The PDK used here is ASAP7 with modified .lib files: the timing, capacitance and power values were changed, while the .lef, .gds and wire RC files are unchanged. All results below are for the modified .lib, and differ from what the original PDK gives.

$ cat config.mk
export PLATFORM = asap7
export DESIGN_NAME = asteroid_spawner
export DESIGN_NICKNAME = d
export VERILOG_FILES = /design/src/rtl/asteroid_spawner.sv
export SDC_FILE = /design/constraint.sdc
export NUM_CORES = 1
export LEC_CHECK = 0
export BC_NLDM_LIB_FILES = /design/modified/asap7sc7p5t_AO_RVT_FF_nldm_211120.lib /design/modified/asap7sc7p5t_INVBUF_RVT_FF_nldm_220122.lib /design/modified/asap7sc7p5t_OA_RVT_FF_nldm_211120.lib /design/modified/asap7sc7p5t_SIMPLE_RVT_FF_nldm_211120.lib /design/modified/asap7sc7p5t_SEQ_RVT_FF_nldm_220123.lib
export BUFFER_PORTS_ARGS = -buffer_cell BUFx2_ASAP7_75t_R
export CAP_MARGIN = 20
export CORE_UTILIZATION = 38
export CORNER = BC
export DETAILED_ROUTE_END_ITERATION = 7
export GPL_TIMING_DRIVEN = 0
export SLEW_MARGIN = 20
export SYNTH_ARGS = -nofsm -noshare
export SYNTH_HDL_FRONTEND = slang
export SYNTH_SLANG_ARGS = --single-unit
$ cat constraint.sdc
# times in ps, capacitances in fF
create_clock -name clk -period 200 [get_ports clk]
set_input_delay 20 -clock clk [delete_from_list [all_inputs] [get_ports clk]]
set_output_delay 20 -clock clk [all_outputs]
set_load 5 [all_outputs]
$ cat src/rtl/asteroid_spawner.sv
// Asteroid spawner: queues timer fire pulses, finds the lowest free table slot
// and issues a random edge spawn position/heading over a valid/ready handshake.
module asteroid_spawner #(
  parameter int NUM_SLOTS = 8,
  parameter int SLOT_W    = 3,
  parameter int SCREEN_W  = 640,
  parameter int SCREEN_H  = 480,
  parameter int PEND_MAX  = 3
) (
  input  logic                 clk,
  input  logic                 rst,
  input  logic                 fire,
  input  logic [15:0]          rand_in,
  input  logic [NUM_SLOTS-1:0] slot_active,
  output logic                 spawn_valid,
  input  logic                 spawn_ready,
  output logic [SLOT_W-1:0]    spawn_slot,
  output logic [9:0]           spawn_x,
  output logic [8:0]           spawn_y,
  output logic [2:0]           spawn_dir,
  output logic [1:0]           pend_count,
  output logic                 drop_pulse
);

  localparam logic [9:0] SW   = 10'(SCREEN_W);
  localparam logic [9:0] XMAX = 10'(SCREEN_W - 1);
  localparam logic [8:0] SH   = 9'(SCREEN_H);
  localparam logic [8:0] YMAX = 9'(SCREEN_H - 1);
  localparam logic [1:0] PMAX = 2'(PEND_MAX);

  typedef enum logic [1:0] {IDLE, SEARCH, ISSUE} state_t;
  state_t state;

  logic              hs;
  logic              found;
  logic [SLOT_W-1:0] free_idx;
  logic [9:0]        rx, fx, nx;
  logic [8:0]        ry, fy, ny;
  logic              unused_bit;

  assign hs         = spawn_valid & spawn_ready;
  assign unused_bit = rand_in[15];

  // Scan downward so the last hit is the lowest free index.
  always_comb begin
    found    = 1'b0;
    free_idx = '0;
    for (int i = NUM_SLOTS - 1; i >= 0; i--) begin
      if (!slot_active[i]) begin
        found    = 1'b1;
        free_idx = SLOT_W'(i);
      end
    end
  end

  // Raw fields exceed the playfield by less than one screen, so one fold suffices.
  always_comb begin
    rx = rand_in[11:2];
    ry = rand_in[10:2];
    fx = (rx >= SW) ? rx - SW : rx;
    fy = (ry >= SH) ? ry - SH : ry;
    nx = fx;
    ny = fy;
    case (rand_in[1:0])
      2'd0: begin nx = fx;   ny = '0;   end
      2'd1: begin nx = fx;   ny = YMAX; end
      2'd2: begin nx = '0;   ny = fy;   end
      default: begin nx = XMAX; ny = fy; end
    endcase
  end

  always_ff @(posedge clk or posedge rst) begin
    if (rst) begin
      state       <= IDLE;
      pend_count  <= '0;
      drop_pulse  <= 1'b0;
      spawn_valid <= 1'b0;
      spawn_slot  <= '0;
      spawn_x     <= '0;
      spawn_y     <= '0;
      spawn_dir   <= '0;
    end else begin
      drop_pulse <= 1'b0;
      if (fire && !hs) begin
        if (pend_count == PMAX) drop_pulse <= 1'b1;
        else                    pend_count <= pend_count + 2'd1;
      end else if (hs && !fire) begin
        pend_count <= pend_count - 2'd1;
      end

      case (state)
        IDLE: if (pend_count != 2'd0) state <= SEARCH;
        SEARCH: begin
          if (found) begin
            spawn_slot  <= free_idx;
            spawn_x     <= nx;
            spawn_y     <= ny;
            spawn_dir   <= rand_in[14:12];
            spawn_valid <= 1'b1;
            state       <= ISSUE;
          end
        end
        ISSUE: begin
          // Decision uses the pre-handshake count; a coincident fire is picked up from IDLE.
          if (hs) begin
            spawn_valid <= 1'b0;
            state       <= (pend_count > 2'd1) ? SEARCH : IDLE;
          end
        end
        default: state <= IDLE;
      endcase
    end
  end

endmodule

$ cat asap7_excerpts/config.mk
# Some lines of asap7/config.mk
# A value set with ?= is a default, which the design's own settings replace.
export DONT_USE_CELLS          = *x1p*_ASAP7* *xp*_ASAP7*
export DONT_USE_CELLS          += SDF* ICG*
export MIN_ROUTING_LAYER       ?= M2
export MIN_CLK_ROUTING_LAYER   ?= M4
export MAX_ROUTING_LAYER       ?= M7
$ cat asap7_excerpts/tech.lef
# Some lines of asap7/lef/asap7_tech_1x_201209.lef
LAYER M1
  TYPE ROUTING ;
  DIRECTION VERTICAL ;
  PITCH 0.036 ;
  WIDTH 0.018 ;
END M1
LAYER M2
  TYPE ROUTING ;
  DIRECTION HORIZONTAL ;
  WIDTH 0.018 ;
  PITCH 0.045 0.036 ;
END M2
LAYER M3
  TYPE ROUTING ;
  DIRECTION VERTICAL ;
  PITCH 0.036 ;
  WIDTH 0.018 ;
END M3
LAYER M4
  TYPE ROUTING ;
  DIRECTION HORIZONTAL ;
  PITCH 0.048 ;
  WIDTH 0.024 ;
END M4
LAYER M5
  TYPE ROUTING ;
  DIRECTION VERTICAL ;
  PITCH 0.048 ;
  WIDTH 0.024 ;
END M5
LAYER M6
  TYPE ROUTING ;
  DIRECTION HORIZONTAL ;
  PITCH 0.064 ;
  WIDTH 0.032 ;
END M6
LAYER M7
  TYPE ROUTING ;
  DIRECTION VERTICAL ;
  PITCH 0.064 ;
  WIDTH 0.032 ;
  TYPE ROUTING ;
  DIRECTION VERTICAL ;
END M7
# Some lines of asap7/lef/asap7sc7p5t_28_R_1x_220121a.lef
SITE asap7sc7p5t
  CLASS CORE ;
  SIZE 0.054 BY 0.270 ;
END asap7sc7p5t
$ cat asap7_excerpts/setRC.tcl
# Some lines of asap7/setRC.tcl
# Resistance in kohm and capacitance in fF, per um of wire. Final timing uses extracted values instead.
set_layer_rc -layer M2 -resistance 4.62311E-02 -capacitance 1.84542E-01
set_layer_rc -layer M3 -resistance 3.63251E-02 -capacitance 1.53955E-01
set_layer_rc -layer M4 -resistance 2.03083E-02 -capacitance 1.89434E-01
set_layer_rc -layer M5 -resistance 1.93005E-02 -capacitance 1.71593E-01
set_layer_rc -layer M6 -resistance 1.18619E-02 -capacitance 1.76146E-01
set_layer_rc -layer M7 -resistance 1.25311E-02 -capacitance 1.47030E-01
set_wire_rc -signal -resistance 3.23151E-02 -capacitance 1.73323E-01
set_wire_rc -clock -resistance 5.13971E-02 -capacitance 1.44549E-01
$ cat asap7_excerpts/modified/cells.lib
/* Modified .lib (not the original ASAP7 values) */
/* An excerpt, not the whole library; the values are the modified ones that the flow read. It holds,
   for a selection of cell families, the type with the most total area after synthesis of run 1. It
   also covers part of the worst setup path after layout of run 1. Delay tables are given for some
   arcs of that path, cut to the rows and columns near its slews and loads. Where several tables fit
   an arc's edges, the slowest sets its delay; tables that set no delay on this path are left out.
   The other tables are samples, cut to their first index points. Units and nominal conditions, the
   same in each file, are given once. Other cells, attributes and tables are omitted. */
/* /design/modified/asap7sc7p5t_AO_RVT_FF_nldm_211120.lib (modified) */
library (asap7sc7p5t_AO_RVT_FF_nldm_211120) {
  delay_model : table_lookup;
  capacitive_load_unit (1,ff);
  leakage_power_unit : "1pW";
  time_unit : "1ps";
  voltage_unit : "1V";
  nom_voltage : 0.77;
  lu_table_template (delay_template_7x7_x1) {
    variable_1 : input_net_transition;
    variable_2 : total_output_net_capacitance;
  }
  power_lut_template (power_template_7x7_x1) {
    variable_1 : input_transition_time;
    variable_2 : total_output_net_capacitance;
  }
  cell (AO21x1_ASAP7_75t_R) {
    area : 0.08748;
    leakage_power () {
      value : 65.6121;
    }
    pin (Y) {
      direction : output;
      function : "(A1 * A2) + (B)";
      timing () {
        related_pin : "B";
        timing_sense : positive_unate;
        timing_type : combinational;
        when : "(!A1 * A2)";
        cell_rise (delay_template_7x7_x1) {
          index_1 ("10, 20");
          index_2 ("0.72, 1.44, 2.88");
          values ( \
            "15.3813, 18.1199, 23.2292", \
            "18.1393, 20.9346, 26.0948" \
          );
        }
      }
      internal_power () {
        related_pin : "B";
        when : "(!A1 * !A2)";
        rise_power (power_template_7x7_x1) {
          index_1 ("5, 10");
          index_2 ("0.72, 1.44");
          values ( \
            "0.206775, 0.216502", \
            "0.196846, 0.204851" \
          );
        }
      }
    }
    pin (A1) {
      direction : input;
      capacitance : 0.496006;
    }
    pin (A2) {
      direction : input;
      capacitance : 0.507338;
    }
    pin (B) {
      direction : input;
      capacitance : 0.50757;
    }
  }
  cell (AOI211x1_ASAP7_75t_R) {
    area : 0.17496;
    pin (Y) {
      direction : output;
      function : "(!A1 * !B * !C) + (!A2 * !B * !C)";
      timing () {
        related_pin : "B";
        timing_sense : negative_unate;
        timing_type : combinational;
        when : "(!A1 * A2 * !C)";
        cell_rise (delay_template_7x7_x1) {
          index_1 ("10, 20");
          index_2 ("2.88, 5.76");
          values ( \
            "24.4669, 38.6537", \
            "27.5118, 41.7542" \
          );
        }
      }
    }
    pin (A1) {
      direction : input;
      capacitance : 0.732616;
    }
    pin (A2) {
      direction : input;
      capacitance : 0.7976;
    }
    pin (B) {
      direction : input;
      capacitance : 0.780058;
    }
    pin (C) {
      direction : input;
      capacitance : 0.847744;
    }
  }
}
/* /design/modified/asap7sc7p5t_INVBUF_RVT_FF_nldm_220122.lib (modified) */
library (asap7sc7p5t_INVBUF_RVT_FF_nldm_211120) {
  lu_table_template (delay_template_7x7_x1) {
    variable_1 : input_net_transition;
    variable_2 : total_output_net_capacitance;
  }
  power_lut_template (power_template_7x7_x1) {
    variable_1 : input_transition_time;
    variable_2 : total_output_net_capacitance;
  }
  cell (BUFx4f_ASAP7_75t_R) {
    area : 0.11664;
    leakage_power () {
      value : 200.051;
    }
    pin (Y) {
      direction : output;
      function : "A";
    }
    pin (A) {
      direction : input;
      capacitance : 0.893759;
    }
  }
  cell (BUFx6f_ASAP7_75t_R) {
    area : 0.1458;
    pin (Y) {
      direction : output;
      function : "A";
      timing () {
        related_pin : "A";
        timing_sense : positive_unate;
        timing_type : combinational;
        cell_rise (delay_template_7x7_x1) {
          index_1 ("20, 40, 80");
          index_2 ("2.88, 5.76");
          values ( \
            "26.2995, 29.2402", \
            "32.2734, 35.2965", \
            "40.0208, 43.2233" \
          );
        }
      }
    }
    pin (A) {
      direction : input;
      capacitance : 1.09319;
    }
  }
  cell (INVx1_ASAP7_75t_R) {
    area : 0.04374;
    leakage_power () {
      value : 34.247;
    }
    pin (Y) {
      direction : output;
      function : "!A";
      internal_power () {
        related_pin : "A";
        rise_power (power_template_7x7_x1) {
          index_1 ("5, 10");
          index_2 ("0.72, 1.44");
          values ( \
            "0.210754, 0.217057", \
            "0.20292, 0.206713" \
          );
        }
      }
    }
    pin (A) {
      direction : input;
      capacitance : 0.608507;
    }
  }
  cell (INVx2_ASAP7_75t_R) {
    area : 0.05832;
    pin (Y) {
      direction : output;
      function : "!A";
      timing () {
        related_pin : "A";
        timing_sense : negative_unate;
        timing_type : combinational;
        cell_fall (delay_template_7x7_x1) {
          index_1 ("10, 20, 40");
          index_2 ("2.88, 5.76");
          values ( \
            "7.31525, 10.5988", \
            "9.35337, 13.4434", \
            "11.9964, 17.4576" \
          );
        }
      }
    }
    pin (A) {
      direction : input;
      capacitance : 1.1752;
    }
  }
}
/* /design/modified/asap7sc7p5t_OA_RVT_FF_nldm_211120.lib (modified) */
library (asap7sc7p5t_OA_RVT_FF_nldm_211120) {
  lu_table_template (delay_template_7x7_x1) {
    variable_1 : input_net_transition;
    variable_2 : total_output_net_capacitance;
  }
  cell (OA211x2_ASAP7_75t_R) {
    area : 0.11664;
    leakage_power () {
      value : 88.9947;
    }
    pin (Y) {
      direction : output;
      function : "(A1 * B * C) + (A2 * B * C)";
      timing () {
        related_pin : "A1";
        timing_sense : positive_unate;
        timing_type : combinational;
        cell_rise (delay_template_7x7_x1) {
          index_1 ("5, 10");
          index_2 ("1.44, 2.88");
          values ( \
            "19.7462, 22.6884", \
            "21.1943, 24.0389" \
          );
        }
      }
    }
    pin (A1) {
      direction : input;
      capacitance : 0.459991;
    }
    pin (A2) {
      direction : input;
      capacitance : 0.484856;
    }
    pin (B) {
      direction : input;
      capacitance : 0.371464;
    }
    pin (C) {
      direction : input;
      capacitance : 0.380172;
    }
  }
}
/* /design/modified/asap7sc7p5t_SIMPLE_RVT_FF_nldm_211120.lib (modified) */
library (asap7sc7p5t_SIMPLE_RVT_FF_nldm_250407) {
  lu_table_template (delay_template_7x7) {
    variable_1 : input_net_transition;
    variable_2 : total_output_net_capacitance;
  }
  cell (AND2x2_ASAP7_75t_R) {
    area : 0.08748;
    cell_leakage_power : 148.051;
    leakage_power () {
      value : 148.051;
    }
    pin (Y) {
      direction : output;
      function : "(A * B)";
    }
    pin (A) {
      direction : input;
      capacitance : 0.520285;
    }
    pin (B) {
      direction : input;
      capacitance : 0.53085;
    }
  }
  cell (AND4x2_ASAP7_75t_R) {
    area : 0.11664;
    pin (Y) {
      direction : output;
      function : "(A * B * C * D)";
      timing () {
        related_pin : "D";
        timing_sense : positive_unate;
        timing_type : combinational;
        cell_rise (delay_template_7x7) {
          index_1 ("5, 10, 20, 40");
          index_2 ("1.44, 2.88");
          values ( \
            "30.7606, 34.5898", \
            "31.491, 35.3203", \
            "32.7166, 36.5414", \
            "34.6446, 38.5107" \
          );
        }
      }
    }
    pin (A) {
      direction : input;
      capacitance : 0.6043;
    }
    pin (B) {
      direction : input;
      capacitance : 0.564551;
    }
    pin (C) {
      direction : input;
      capacitance : 0.562458;
    }
    pin (D) {
      direction : input;
      capacitance : 0.57877;
    }
  }
  cell (NAND2x1_ASAP7_75t_R) {
    area : 0.08748;
    cell_leakage_power : 92.0087;
    leakage_power () {
      value : 92.0087;
    }
    pin (Y) {
      direction : output;
      function : "(!A) + (!B)";
      timing () {
        related_pin : "A";
        timing_sense : negative_unate;
        timing_type : combinational;
        cell_rise (delay_template_7x7) {
          index_1 ("5, 10");
          index_2 ("0.72, 1.44");
          values ( \
            "12.4079, 15.6115", \
            "15.0304, 18.2531" \
          );
        }
      }
    }
    pin (A) {
      direction : input;
      capacitance : 1.25162;
    }
    pin (B) {
      direction : input;
      capacitance : 1.25344;
    }
  }
  cell (NOR2x1_ASAP7_75t_R) {
    area : 0.08748;
    cell_leakage_power : 49.084;
    leakage_power () {
      value : 49.084;
    }
    pin (Y) {
      direction : output;
      function : "(!A * !B)";
      timing () {
        related_pin : "A";
        timing_sense : negative_unate;
        timing_type : combinational;
        cell_rise (delay_template_7x7) {
          index_1 ("5, 10, 20");
          index_2 ("0.72, 1.44, 2.88");
          values ( \
            "10.9144, 13.9532, 19.8966", \
            "12.8749, 16.0107, 21.9838", \
            "15.4006, 19.1393, 25.7764" \
          );
        }
      }
    }
    pin (A) {
      direction : input;
      capacitance : 1.08944;
    }
    pin (B) {
      direction : input;
      capacitance : 1.10419;
    }
  }
  cell (OR3x1_ASAP7_75t_R) {
    area : 0.08748;
    cell_leakage_power : 125.956;
    leakage_power () {
      value : 125.956;
    }
    pin (Y) {
      direction : output;
      function : "(A) + (B) + (C)";
      timing () {
        related_pin : "A";
        timing_sense : positive_unate;
        timing_type : combinational;
        cell_rise (delay_template_7x7) {
          index_1 ("5, 10");
          index_2 ("0.72, 1.44, 2.88");
          values ( \
            "10.2851, 12.4281, 16.4448", \
            "11.734, 13.8797, 17.9041" \
          );
        }
      }
    }
    pin (A) {
      direction : input;
      capacitance : 0.784434;
    }
    pin (B) {
      direction : input;
      capacitance : 0.735824;
    }
    pin (C) {
      direction : input;
      capacitance : 0.775522;
    }
  }
  cell (TIEHIx1_ASAP7_75t_R) {
    area : 0.04374;
    cell_leakage_power : 0.78701;
    leakage_power () {
      value : 0.78701;
    }
    pin (H) {
      direction : output;
      function : "1";
    }
  }
  cell (XNOR2x2_ASAP7_75t_R) {
    area : 0.16038;
    cell_leakage_power : 257.79;
    leakage_power () {
      value : 257.79;
    }
    pin (Y) {
      direction : output;
      function : "(A * B) + (!A * !B)";
      timing () {
        related_pin : "A";
        timing_sense : non_unate;
        timing_type : combinational;
        cell_rise (delay_template_7x7) {
          index_1 ("5, 10");
          index_2 ("1.44, 2.88");
          values ( \
            "23.8456, 26.4531", \
            "25.1743, 27.788" \
          );
        }
      }
    }
    pin (A) {
      direction : input;
      capacitance : 1.26622;
    }
    pin (B) {
      direction : input;
      capacitance : 1.18678;
    }
  }
}
/* /design/modified/asap7sc7p5t_SEQ_RVT_FF_nldm_220123.lib (modified) */
library (asap7sc7p5t_SEQ_RVT_FF_nldm_220123) {
  lu_table_template (delay_template_7x7) {
    variable_1 : input_net_transition;
    variable_2 : total_output_net_capacitance;
  }
  power_lut_template (passive_power_template_7x1) {
    variable_1 : input_transition_time;
  }
  cell (DFFASRHQNx1_ASAP7_75t_R) {
    area : 0.37908;
    leakage_power () {
      value : 148.723;
    }
    pin (QN) {
      direction : output;
      function : "IQN";
      timing () {
        related_pin : "CLK";
        timing_sense : non_unate;
        timing_type : rising_edge;
        cell_rise (delay_template_7x7) {
          index_1 ("10, 20, 40");
          index_2 ("0.72, 1.44, 2.88");
          values ( \
            "54.9964, 60.0614, 68.4018", \
            "58.8685, 63.9342, 72.2738", \
            "64.5034, 69.5493, 77.8912" \
          );
        }
      }
    }
    pin (CLK) {
      direction : input;
      capacitance : 0.4629;
      internal_power () {
        when : "(!D * !RESETN * !SETN * !QN)";
        rise_power (passive_power_template_7x1) {
          index_1 ("5, 10");
          values ( \
            "0.46161, 0.454931" \
          );
        }
      }
    }
    pin (D) {
      direction : input;
      capacitance : 0.573555;
    }
    pin (RESETN) {
      direction : input;
      capacitance : 0.738676;
    }
    pin (SETN) {
      direction : input;
      capacitance : 1.0713;
    }
    ff (IQN,IQNN) {
      clear : "!SETN";
      clocked_on : "CLK";
      next_state : "!D";
      preset : "!RESETN";
    }
  }
}
Results with the modified .lib:
* After elaboration in Yosys (flattened, before gate mapping) *
Index checks and enable logic that the tools add are counted.

operators by class
  equal/unequal tests = 9
  bitwise gates (word level) = 1
  $add $sub $neg = 4
  mux-type cells = 33
  order comparisons = 3
  reduce and logical (&&, ||, !) cells = 14

operator list
  kind                                                 count
  2-to-1 mux 3 bit                                     8
  one-hot mux 10 bit (2 select lines)                  1
  one-hot mux 9 bit (2 select lines)                   1
  2-to-1 mux 1 bit                                     13
  2-to-1 mux 2 bit                                     6
  >= comparator 10 bit, second input constant          1
  2-to-1 mux 10 bit                                    1
  subtractor 10 bit, second input constant             1
  >= comparator 9 bit, second input constant           1
  2-to-1 mux 9 bit                                     1
  subtractor 9 bit, second input constant              1
  inequality test 2 bit, second input constant         4
  equality test 2 bit, second input constant           3
  one-hot mux 2 bit (3 select lines)                   1
  AND reduction 3 bit                                  2
  nonzero test 2 bit                                   3
  equality test 2 x 1 -> 1 bit, second input constant  2
  zero test 2 bit                                      2
  AND reduction 2 bit                                  2
  adder 2 x 1 -> 2 bit, second input constant          1
  > comparator 2 x 1 -> 1 bit, second input constant   1
  logical AND 1 bit                                    2
  zero test 1 bit                                      2
  one-hot mux 1 bit (2 select lines)                   1
  other kinds (3)                                      3

storage, ports and cells
  input port bits = 28
  word-level logic and storage cells = 72
  output and inout port bits = 29
  flip-flop bits (word level) = 31

* Longest topological paths before layout *
Gate-level depths: netlist of run 1.

  word-level depth = 10
  depth in mapped cells = 6

* Worst setup path before layout of run 1 *
No wires, ideal clock.

  kind = register to register
  start = register state[0]
  end = register spawn_slot[0]
  path slack = -23.6 ps
  library setup time = 21.0 ps
  arrival time = 202.6 ps
  buffers on the path = 2
  clock period less this slack = 223.6 ps
  required time = 179.0 ps
  cell stages (with the launch flop) = 6
  cells stage by stage = DFFASRHQNx1 > BUFx2 > AO211x2 > BUFx2 > AO221x1 > OA21x2

between the ends
  longest elaborated chain between the ends = 2

ends and longest elaborated chain
  item                                  line  text
  start, declared                       32    state_t state;
  start signal, assigned                107   state <= (pend_count > 2'd1) ? SEARCH : IDLE;
  equality test 2 x 1 -> 1 bit          91    case (state)
  AND reduction 2 bit (no source line)  -
  end signal, assigned                  95    spawn_slot <= free_idx;
  end, declared                         17    output logic [SLOT_W-1:0] spawn_slot,

No other way between the ends.
A chain may end at the register's enable or synchronous reset.

* Worst setup path in the final report of run 1 *
  start = register state[1]
  end = register spawn_y[5]

between the ends
  longest elaborated chain between the ends = 2

ends and longest elaborated chain
  item                                  line  text
  equality test 2 x 1 -> 1 bit          91
  AND reduction 2 bit (no source line)  -
  end signal, assigned                  97    spawn_y <= ny;
  end, declared                         19    output logic [8:0] spawn_y,

No other way between the ends.

* The excerpt's cells in the synthesized netlist of run 1 *
cells by type
  cell type                      count  area of all instances (um^2)
  DFFASRHQNx1                    31     11.751
  AO21x1                         35     3.062
  INVx1                          41     1.793
  AND2x2                         20     1.750
  AND4x2                         5      0.583
  NAND2x1                        6      0.525
  OA211x2                        4      0.467
  BUFx4f                         3      0.350
  NOR2x1                         3      0.262
  OR3x1                          3      0.262
  AOI211x1                       1      0.175
  XNOR2x2                        1      0.160
  BUFx6f                         1      0.146
  TIEHIx1                        1      0.044
  types not in the excerpt (10)  31     3.310
  all cells                      186    24.640

* Slew, load and delay along the final worst setup path of run 1 *
Loads are pin plus wire capacitance. Wire resistance can move a delay away from a plain table lookup.

start of the path
  kind = register to register
  launch clock arrival = 61.9 ps

arcs
  cell type    arc        edge in and out  input wire delay (ps)  slew at the input (ps)  load (fF)  cell delay (ps)  output arrival (ps)
  DFFASRHQNx1  CLK -> QN  rise -> rise     0.0                    32.1                    1.99       70.4             132.4
  INVx2        A -> Y     rise -> fall     0.1                    31.6                    3.93       12.5             145.0
  AOI211x1     B -> Y     fall -> rise     0.4                    16.6                    3.90       31.3             176.6
  BUFx6f       A -> Y     rise -> rise     0.5                    57.7                    3.18       36.0             213.1
  AND4x2       D -> Y     rise -> rise     0.3                    13.9                    0.53       29.6             242.9
  AO21x1       B -> Y     rise -> rise     0.0                    10.5                    0.81       15.8             258.8

end of the path
  arrival time = 258.9 ps
  required time = 245.3 ps
  path slack = -13.6 ps

Results with the modified .lib:
==> results of run 1 <==
[flip-flops by register name, summed over array words and instances, names as in the netlist]
name         flops
spawn_x         10
spawn_y          9
spawn_dir        3
spawn_slot       3
pend_count       2
state            2
drop_pulse       1
spawn_valid      1
[cell type report]
type                       instances  area [um2]  area share
tap                               58        1.69      0.0472
sequential                        31        11.8       0.328
clock buffer                       6       0.437      0.0122
tie                               31        1.36      0.0379
timing repair buffer              94        7.55       0.211
multi-input combinational        105        10.4       0.289
inverter                          41        1.85      0.0517
buffer                             7       0.802      0.0224
[power by group through the flow]
stage,clock network (mW),logic (mW),registers [mW]
CTS,0.134,1.04,0.576
floorplan,0,0.696,0.588
detailed placement,0,0.921,0.593
finish,0.130,1.09,0.575
global route,0.140,1.13,0.581
global placement,0,0.918,0.592
[routing by layer]
metal	track usage	wire length [um]	vias up
M3	0.134	253	100
M6	0	0	0
M2	0.130	191	1053
M5	0.0349	35	0
M7	0	0	-
M4	0.0282	45	37
M1	-	-	832
[cells by family (layout without fill, tap and decap cells)]
family	count (synthesis)	in the layout	share of synthesized area
XOR/XNOR	1	1	0.00651
flip-flops	31	31	0.477
AO/OA/AOI/OAI	55	55	0.228
AND/OR/NAND/NOR	49	49	0.181
other	1	31	0.00178
buffers and inverters	49	148	0.105
[cells in the final DEF, fill, tap and decap left out, drive strengths merged]
| cell type | instances |
|---|---|
| NOR2 | 3 |
| AO21 | 35 |
| AO211 | 1 |
| AOI21 | 3 |
| XNOR2 | 1 |
| AOI211 | 1 |
| OAI21 | 4 |
| AO32 | 2 |
| INV | 41 |
| AO221 | 3 |
| DFFASRHQN | 31 |
| NAND2 | 6 |
| OR3 | 3 |
| AND2 | 20 |
| TIEHI | 31 |
| OA211 | 4 |
| BUF | 107 |
| AND3 | 10 |
| OA21 | 2 |
| AND4 | 7 |
[worst paths after layout]
kind	end	slack (ps)	depth (start not counted)
worst min-delay path	spawn_y[6]	5	4
worst max register to register	spawn_y[5]	-14	5
worst max-delay path	spawn_y[5]	-14	5
min in group asynchronous	spawn_slot[0]	6	3
worst min register to register	spawn_valid	54	1
max in group asynchronous	spawn_y[8]	153	3
[what timing repair did]
action / 4_1_cts / 5_1_grt
pin swaps: 2 / 4
endpoints found under the setup margin: 28 / 38
setup buffers: 7 / 5
hold buffers: 26 / 1
gates cloned: 1 / 0
resized for setup: 14 / 11
hold endpoints to repair: 50 / 1
[through the flow]
stage / power (mW) / hold slack [ps]
6_report: 1.79 / 5.33
5_1_grt: 1.85 / 0.779
4_1_cts: 1.75 / 0.290
3_5_place_dp: 1.51 / 42.6
3_3_place_gp: 1.51 / 42.1
2_1_floorplan: 1.28 / 17.6
[worst max-delay path, cell delays in order (launching register included)]
cell	delay, ps
DFFASRHQNx1_ASAP7_75t_R	70
INVx2_ASAP7_75t_R	13
AOI211x1_ASAP7_75t_R	31
BUFx6f_ASAP7_75t_R	36
AND4x2_ASAP7_75t_R	30
AO21x1_ASAP7_75t_R	16
==> flow_summary.json, run 1 <==
{
  "run_status": "complete, but fails checks",
  "violations": "negative setup slack",
  "synth.lib_cells_used.distinct": 24,
  "ys_seq_area_frac": 0.477,
  "clock-sinks": 31,
  "design.die.area_um2": 101,
  "rsz0062_at_grt": "true",
  "finalCritPeriodShare": 1.07,
  "cts_inserted_buffers": 5,
  "netlist_top_cells_area": "DFFASRHQNx1_ASAP7_75t_R (48%), AO21x1_ASAP7_75t_R (12%), INVx1_ASAP7_75t_R (7.3%)",
  "yosys_warnings": 1,
  "layout-drive-gt1-share": 0.457,
  "route.final.wire_length_um": 525,
  "overflow": 0,
  "type_of_the_worst_setup_path": "flop to flop",
  "power.internal_mw": 1.24,
  "ctsLongestPathBuffers": 2,
  "routed-via-count": 2022,
  "clock_power_share": 0.073,
  "worst_slack_ps": -13.6,
  "design_area_um2": 35.8,
  "buffer_ports.inserted": 54,
  "data_required_critical_path_ps": 245,
  "drt-vias-per-instance": 5.42,
  "timing_max_transition_violations_final": 0,
  "detail_route.drc_violations": 0,
  "power.share.combinational": 0.606,
  "vdd_ir_drop_max_v": 0.00887,
  "power.net_switching_mw": 0.550,
  "setup_viol_count_final": 11,
  "cap_viol_max_count": 0,
  "cp.arrival_ps": 259,
  "power_switching_share": 0.307,
  "synth_area_leader_cell": "DFFASRHQNx1_ASAP7_75t_R",
  "first_global_vias": 2016,
  "htreeDepth": 2,
  "nNetsFinal": 344,
  "yosys.cell_count.top_type": "INVx1_ASAP7_75t_R",
  "syn2layout_area_growth_pct": 45.3,
  "ys_ff_latch": 31,
  "cts_root_buffer": "BUFx2_ASAP7_75t_R",
  "grt_start_max_net_pins": 32,
  "final_standard_cell_utilization_of_the_core": 0.572,
  "clock_latency_ps": 62,
  "core_region_um2": 62.6,
  "synth_area_um2": 24.6,
  "min-delay-start": "rand_in[0]",
  "postSynthCellCount": 186,
  "cp-end-kind": "flop",
  "power_density_nw_per_um2": 50000,
  "grt_util_all_layers": 0.0668,
  "top_ff_cell_synth": "DFFASRHQNx1_ASAP7_75t_R",
  "cts.reportedPaths.clkPinSlew_ps": 32,
  "layout.filler_cells": 373,
  "total_iterations_of_the_first_detailed_routing_run": 4,
  "fmax_mhz": 4680,
  "ys_async_sr_fraction": 1.00,
  "routabilityCongestion": 0.529,
  "syn_avg_cell_area_um2": 0.132,
  "die_w_um": 10.1,
  "site_rows": 29,
  "grt_pass1_wl_um": 850,
  "minimum_clock_period_after_layout_ps": 214,
  "seq_power_share": 0.321,
  "worst_pin_slew_ps": 173,
  "io-pin-count": 57,
  "tritoncts": "done",
  "placed_area_um2": 31.8,
  "worstHoldPathType": "input port to flop",
  "timing.rr.start": "state[1]",
  "num_antenna_cells": 0,
  "timing.setup.tns_ps": -86.1,
  "worst_slew_margin_rel": 0.460,
  "yosys.area.top_type_share": 0.477,
  "worst_slack_placed_ps": -42.8,
  "place.detailed.instances": 328,
  "crit_path_start": "state[1]",
  "starting_density_of_the_core": 0.394,
  "die-height_um": 10.1,
  "clock_skew_ps": 3.30,
  "critical_path.startpoint_type": "flop",
  "netlist_top_cells_count": "INVx1_ASAP7_75t_R (41), AO21x1_ASAP7_75t_R (35), DFFASRHQNx1_ASAP7_75t_R (31)",
  "route.antenna.remaining_nets": 0,
  "critical_path_peak_fanout": 5,
  "layout.cells.non_filler": 373,
  "leakage_dissipation_nw": 20.1,
  "post-dp-hpwl_um": 386,
  "final-hold-violation-count": 0,
  "dr.first_iter.drc_count": 37,
  "wire_per_inst_um": 1.41
}
Note: power is estimated with default switching activity, not from simulation.
==> run 2: changes to the inputs <==
- CORE_UTILIZATION: 38 -> 47
- MAX_ROUTING_LAYER: not set -> M5
- PLACE_DENSITY: not set -> 0.77
Results with the modified .lib:
==> flow_summary.json, run 2 (synthesis gave the netlist of run 1 again) <==
{
  "run_status": "complete, but fails checks",
  "grt_start_max_net_pins": 32,
  "worst_slack_placed_ps": -40.2,
  "io-pin-count": 57,
  "wire_per_inst_um": 1.39,
  "final.hold.worst_slack_ps": 3.02,
  "overflow": 0,
  "leakage_dissipation_nw": 20.8,
  "design.die.area_um2": 85.4,
  "core_region_um2": 50.4,
  "drt-vias-per-instance": 5.68,
  "clock-sinks": 31,
  "clock_latency_ps": 64,
  "critical_path.startpoint_type": "flop",
  "syn2layout_area_growth_pct": 48.0,
  "reg2regPathDepth": 5,
  "cp-end-kind": "flop",
  "violations": "negative setup slack",
  "htreeDepth": 2,
  "worst_slack_ps": -27.8,
  "worst_pin_slew_ps": 171,
  "grt_util_all_layers": 0.101,
  "power_density_nw_per_um2": 50700,
  "final-seq-area_um2": 11.8,
  "grt_pass1_wl_um": 862,
  "num_antenna_cells": 0,
  "data_required_critical_path_ps": 246,
  "timing_max_transition_violations_final": 0,
  "routed-via-count": 2140,
  "starting_density_of_the_core": 0.489,
  "rsz0062_at_grt": "true",
  "largest_reg_flops": 10,
  "clock_skew_ps": 4.57,
  "route.antenna.remaining_nets": 0,
  "worst_slew_margin_rel": 0.465,
  "vdd_ir_drop_max_v": 0.00972,
  "die-height_um": 9.24,
  "most_common_library_cell_in_the_layout_ignoring_fill_and_taps": "BUFx2_ASAP7_75t_R",
  "dr.first_iter.drc_count": 35,
  "cap_viol_max_count": 0,
  "layout_common_cells": "BUFx2_ASAP7_75t_R (73), INVx1_ASAP7_75t_R (37), AO21x1_ASAP7_75t_R (35), DFFASRHQNx1_ASAP7_75t_R (31), TIEHIx1_ASAP7_75t_R (31)",
  "layout.filler_cells": 298,
  "largest_registers": "spawn_x (10), spawn_y (9)",
  "finalCritPeriodShare": 1.14,
  "multiInputGateArea_um2": 10.4,
  "wl_m2_um": 199,
  "site_rows": 26,
  "m3RoutedLength_um": 245,
  "critical_path_peak_fanout": 5,
  "tritoncts": "done",
  "die_w_um": 9.24,
  "layout-drive-gt1-share": 0.474,
  "cts_root_buffer": "BUFx2_ASAP7_75t_R",
  "route.m4.wl_um": 49,
  "total_iterations_of_the_first_detailed_routing_run": 3,
  "buffer_ports.inserted": 54,
  "nNetsFinal": 352,
  "ctsLongestPathBuffers": 2,
  "worstHoldPathType": "input port to flop",
  "type_of_the_worst_setup_path": "flop to flop",
  "cp.arrival_ps": 274,
  "timing.setup.tns_ps": -367,
  "min_path_cells": 4,
  "detail_route.drc_violations": 0,
  "cts.reportedPaths.clkPinSlew_ps": 35,
  "fmax_mhz": 4390,
  "first_global_vias": 1950,
  "minimum_clock_period_after_layout_ps": 228,
  "cts_inserted_buffers": 5,
  "largest_register": "spawn_x",
  "post-dp-hpwl_um": 367,
  "final-hold-violation-count": 0,
  "setup_viol_count_final": 27,
  "routabilityCongestion": 0.527,
  "route.final.wire_length_um": 524
}
## run 2: area by class of cell
type / count / area share
well taps: 52 / 0.0416
tie cells: 31 / 0.0372
clock inverters: 3 / 0.00480
inverters: 41 / 0.0508
multi-input cells: 105 / 0.284
plain buffers: 8 / 0.0260
flip-flops and latches: 31 / 0.322
repair buffers: 101 / 0.223
clock buffers: 5 / 0.00999
## run 2: metal layers
metal / global-route usage / vias to the layer above / share of wire
M7: - / - / 0
M6: - / 0 / 0
M5: 0.0390 / 0 / 0.055
M4: 0.0264 / 33 / 0.094
M3: 0.147 / 138 / 0.47
M2: 0.170 / 1119 / 0.38
M1: - / 850 / -
## run 2: final timing paths
path	end	slack (ps)	start
worst max-delay path	spawn_y[5]	-28	state[0]
worst min-delay path	state[0]	3	slot_active[6]
worst max register to register	spawn_y[5]	-28	state[0]
worst min register to register	spawn_slot[0]	62	spawn_slot[0]
max in group asynchronous	spawn_y[7]	155	rst
min in group asynchronous	spawn_slot[0]	6	rst
## run 2: critical path, cell delays in order (launching register included)
cell	delay, ps
DFFASRHQNx1_ASAP7_75t_R	67
BUFx6f_ASAP7_75t_R	31
AOI211x1_ASAP7_75t_R	29
BUFx6f_ASAP7_75t_R	35
AND4x2_ASAP7_75t_R	30
AO21x1_ASAP7_75t_R	17
## run 2: repair_timing
action                     in CTS  in global routing
hold buffers                   29                  2
gates resized for setup        13                 17
cloned                          1                  0
pin swaps                       2                  4
setup buffers                  11                  4
setup endpoints to repair      30                 46
hold endpoints to repair       50                  2
## run 2: stage by stage
step | cell area, um2 | instances | util | power (mW)
2_1_floorplan | 26.1 | 216 | - | 1.28
3_3_place_gp | 31.6 | 322 | 0.626 | 1.50
3_5_place_dp | 31.6 | 322 | 0.626 | 1.51
4_1_cts | 35.7 | 371 | 0.708 | 1.78
5_1_grt | 36.5 | 377 | 0.724 | 1.90
6_report | 36.5 | 377 | 0.724 | 1.85
## run 2: report_power, final
| part | internal, mW | total, mW | switching (mW) |
|---|---|---|---|
| logic | 0.688 | 1.14 | 0.451 |
| clock network | 0.0595 | 0.135 | 0.0760 |
| registers | 0.535 | 0.574 | 0.0389 |
| total | 1.28 | 1.85 | 0.565 |
==> run 3: changes to the inputs <==
- GPL_TIMING_DRIVEN: 0 -> not set
Results with the modified .lib:
==> flow_summary.json, run 3 (synthesis gave the netlist of run 1 again) <==
{
  "run_status": "complete, but fails checks",
  "violations": "negative setup slack",
  "data_required_critical_path_ps": 245,
  "first_global_vias": 2065,
  "place.detailed.instances": 335,
  "grt_use_m4": 0.0279,
  "finalCritPeriodShare": 1.04,
  "route.antenna.remaining_nets": 0,
  "worst_pin_slew_ps": 168,
  "worst_slack_ps": -7.75,
  "grtUsagem3": 0.158,
  "layout_common_cells": "BUFx2_ASAP7_75t_R (64), INVx1_ASAP7_75t_R (37), BUFx3_ASAP7_75t_R (36), AO21x1_ASAP7_75t_R (35)",
  "cp.arrival_ps": 253,
  "cts_root_buffer": "BUFx2_ASAP7_75t_R",
  "cap_viol_max_count": 0,
  "drt-vias-per-instance": 5.64,
  "timing.rr.start": "state[0]",
  "final.hold.worst_slack_ps": 3.45,
  "wire_per_inst_um": 1.46,
  "post-dp-hpwl_um": 394,
  "cts.reportedPaths.clkPinSlew_ps": 38,
  "top_usage_layer": "M2",
  "largest_registers": "spawn_x (10), spawn_y (9)",
  "num_antenna_cells": 0,
  "worst_slew_margin_rel": 0.475,
  "layout.cells.non_filler": 379,
  "tritoncts": "done",
  "detail_route.drc_violations": 0,
  "htreeDepth": 2,
  "route.final.wire_length_um": 553,
  "core_region_um2": 50.4,
  "cp-end-kind": "flop",
  "buffer_ports.inserted": 55,
  "ctsLongestPathBuffers": 2,
  "starting_density_of_the_core": 0.489,
  "nNetsFinal": 354,
  "timing_max_transition_violations_final": 0,
  "power_density_nw_per_um2": 52400,
  "grt_start_max_net_pins": 32,
  "die-height_um": 9.24,
  "clock_skew_ps": 6.34,
  "setup_viol_count_final": 15,
  "worst_slack_placed_ps": -9.33,
  "syn2layout_area_growth_pct": 52.1,
  "site_rows": 26,
  "cts_inserted_buffers": 5,
  "total_iterations_of_the_first_detailed_routing_run": 4,
  "layout.filler_cells": 271,
  "critical_path_peak_fanout": 7,
  "fin_total_pwr_mw": 1.97,
  "routed-via-count": 2138,
  "most_common_library_cell_in_the_layout_ignoring_fill_and_taps": "BUFx2_ASAP7_75t_R",
  "clock-sinks": 31,
  "grt_util_all_layers": 0.104,
  "fmax_mhz": 4810,
  "final-hold-violation-count": 0,
  "largest_reg_flops": 10,
  "final_standard_cell_utilization_of_the_core": 0.743,
  "placed_area_um2": 32.7,
  "timing.setup.tns_ps": -76.5,
  "minimum_clock_period_after_layout_ps": 208,
  "die_w_um": 9.24,
  "io-pin-count": 57,
  "design.die.area_um2": 85.4,
  "worstHoldPathType": "input port to async pin",
  "design_area_um2": 37.5,
  "crit_path_start": "state[0]",
  "clock_latency_ps": 65,
  "vdd_ir_drop_max_v": 0.00930,
  "critical_path.startpoint_type": "flop",
  "overflow": 0,
  "layout-drive-gt1-share": 0.477,
  "largest_register": "spawn_x",
  "rsz0062_at_grt": "true",
  "grt_pass1_wl_um": 884,
  "m2_usage": 0.168,
  "leakage_dissipation_nw": 22.6,
  "type_of_the_worst_setup_path": "flop to flop",
  "dr.first_iter.drc_count": 43,
  "routabilityCongestion": 0.554
}
## run 3: critical path, cell delays in order, from the launching register on
cell,delay [ps]
DFFASRHQNx1_ASAP7_75t_R,76
AO211x2_ASAP7_75t_R,40
BUFx6f_ASAP7_75t_R,34
BUFx6f_ASAP7_75t_R,25
AOI21x1_ASAP7_75t_R,11
## run 3: per-layer routing
layer  routed length (um)  vias up
M5                     31        0
M3                    267      124
M1                      -      854
M2                    213     1127
M7                      0        -
M6                      0        0
M4                     41       33
## run 3: power by group
| group | switching [mW] | internal (mW) | total [mW] | leakage [nW] |
|---|---|---|---|---|
| logic | 0.469 | 0.765 | 1.23 | 19.4 |
| registers | 0.0422 | 0.535 | 0.577 | 2.78 |
| clock network | 0.0764 | 0.0774 | 0.154 | 0.436 |
## run 3: path summary, 6_finish.rpt
kind                                 to  slack [ps]  depth (start not counted)
max                          spawn_y[6]          -8                          4
min                        spawn_dir[2]           3                          3
max reg2reg                  spawn_y[6]          -8                          4
min reg2reg                  spawn_y[6]          56                          1
max in group asynchronous    spawn_x[4]         156                          3
min in group clk             spawn_y[6]           4                          4
## run 3: cell type report
type	count	area (um2)	area share
sequential	31	11.8	0.314
multi-input combinational	105	10.7	0.284
timing repair buffer	111	9.72	0.260
inverter	41	1.85	0.0494
tap	52	1.52	0.0405
tie	31	1.36	0.0362
clock buffer	6	0.481	0.0128
clock inverter	2	0.131	0.00350
## run 3: timing repair
item / CTS / global route
endpoints found under the hold margin: 49 / 0
pin swaps: 1 / 9
setup buffers: 9 / 5
resized for setup: 10 / 37
hold buffers: 22 / 0
setup endpoints to repair: 16 / 38
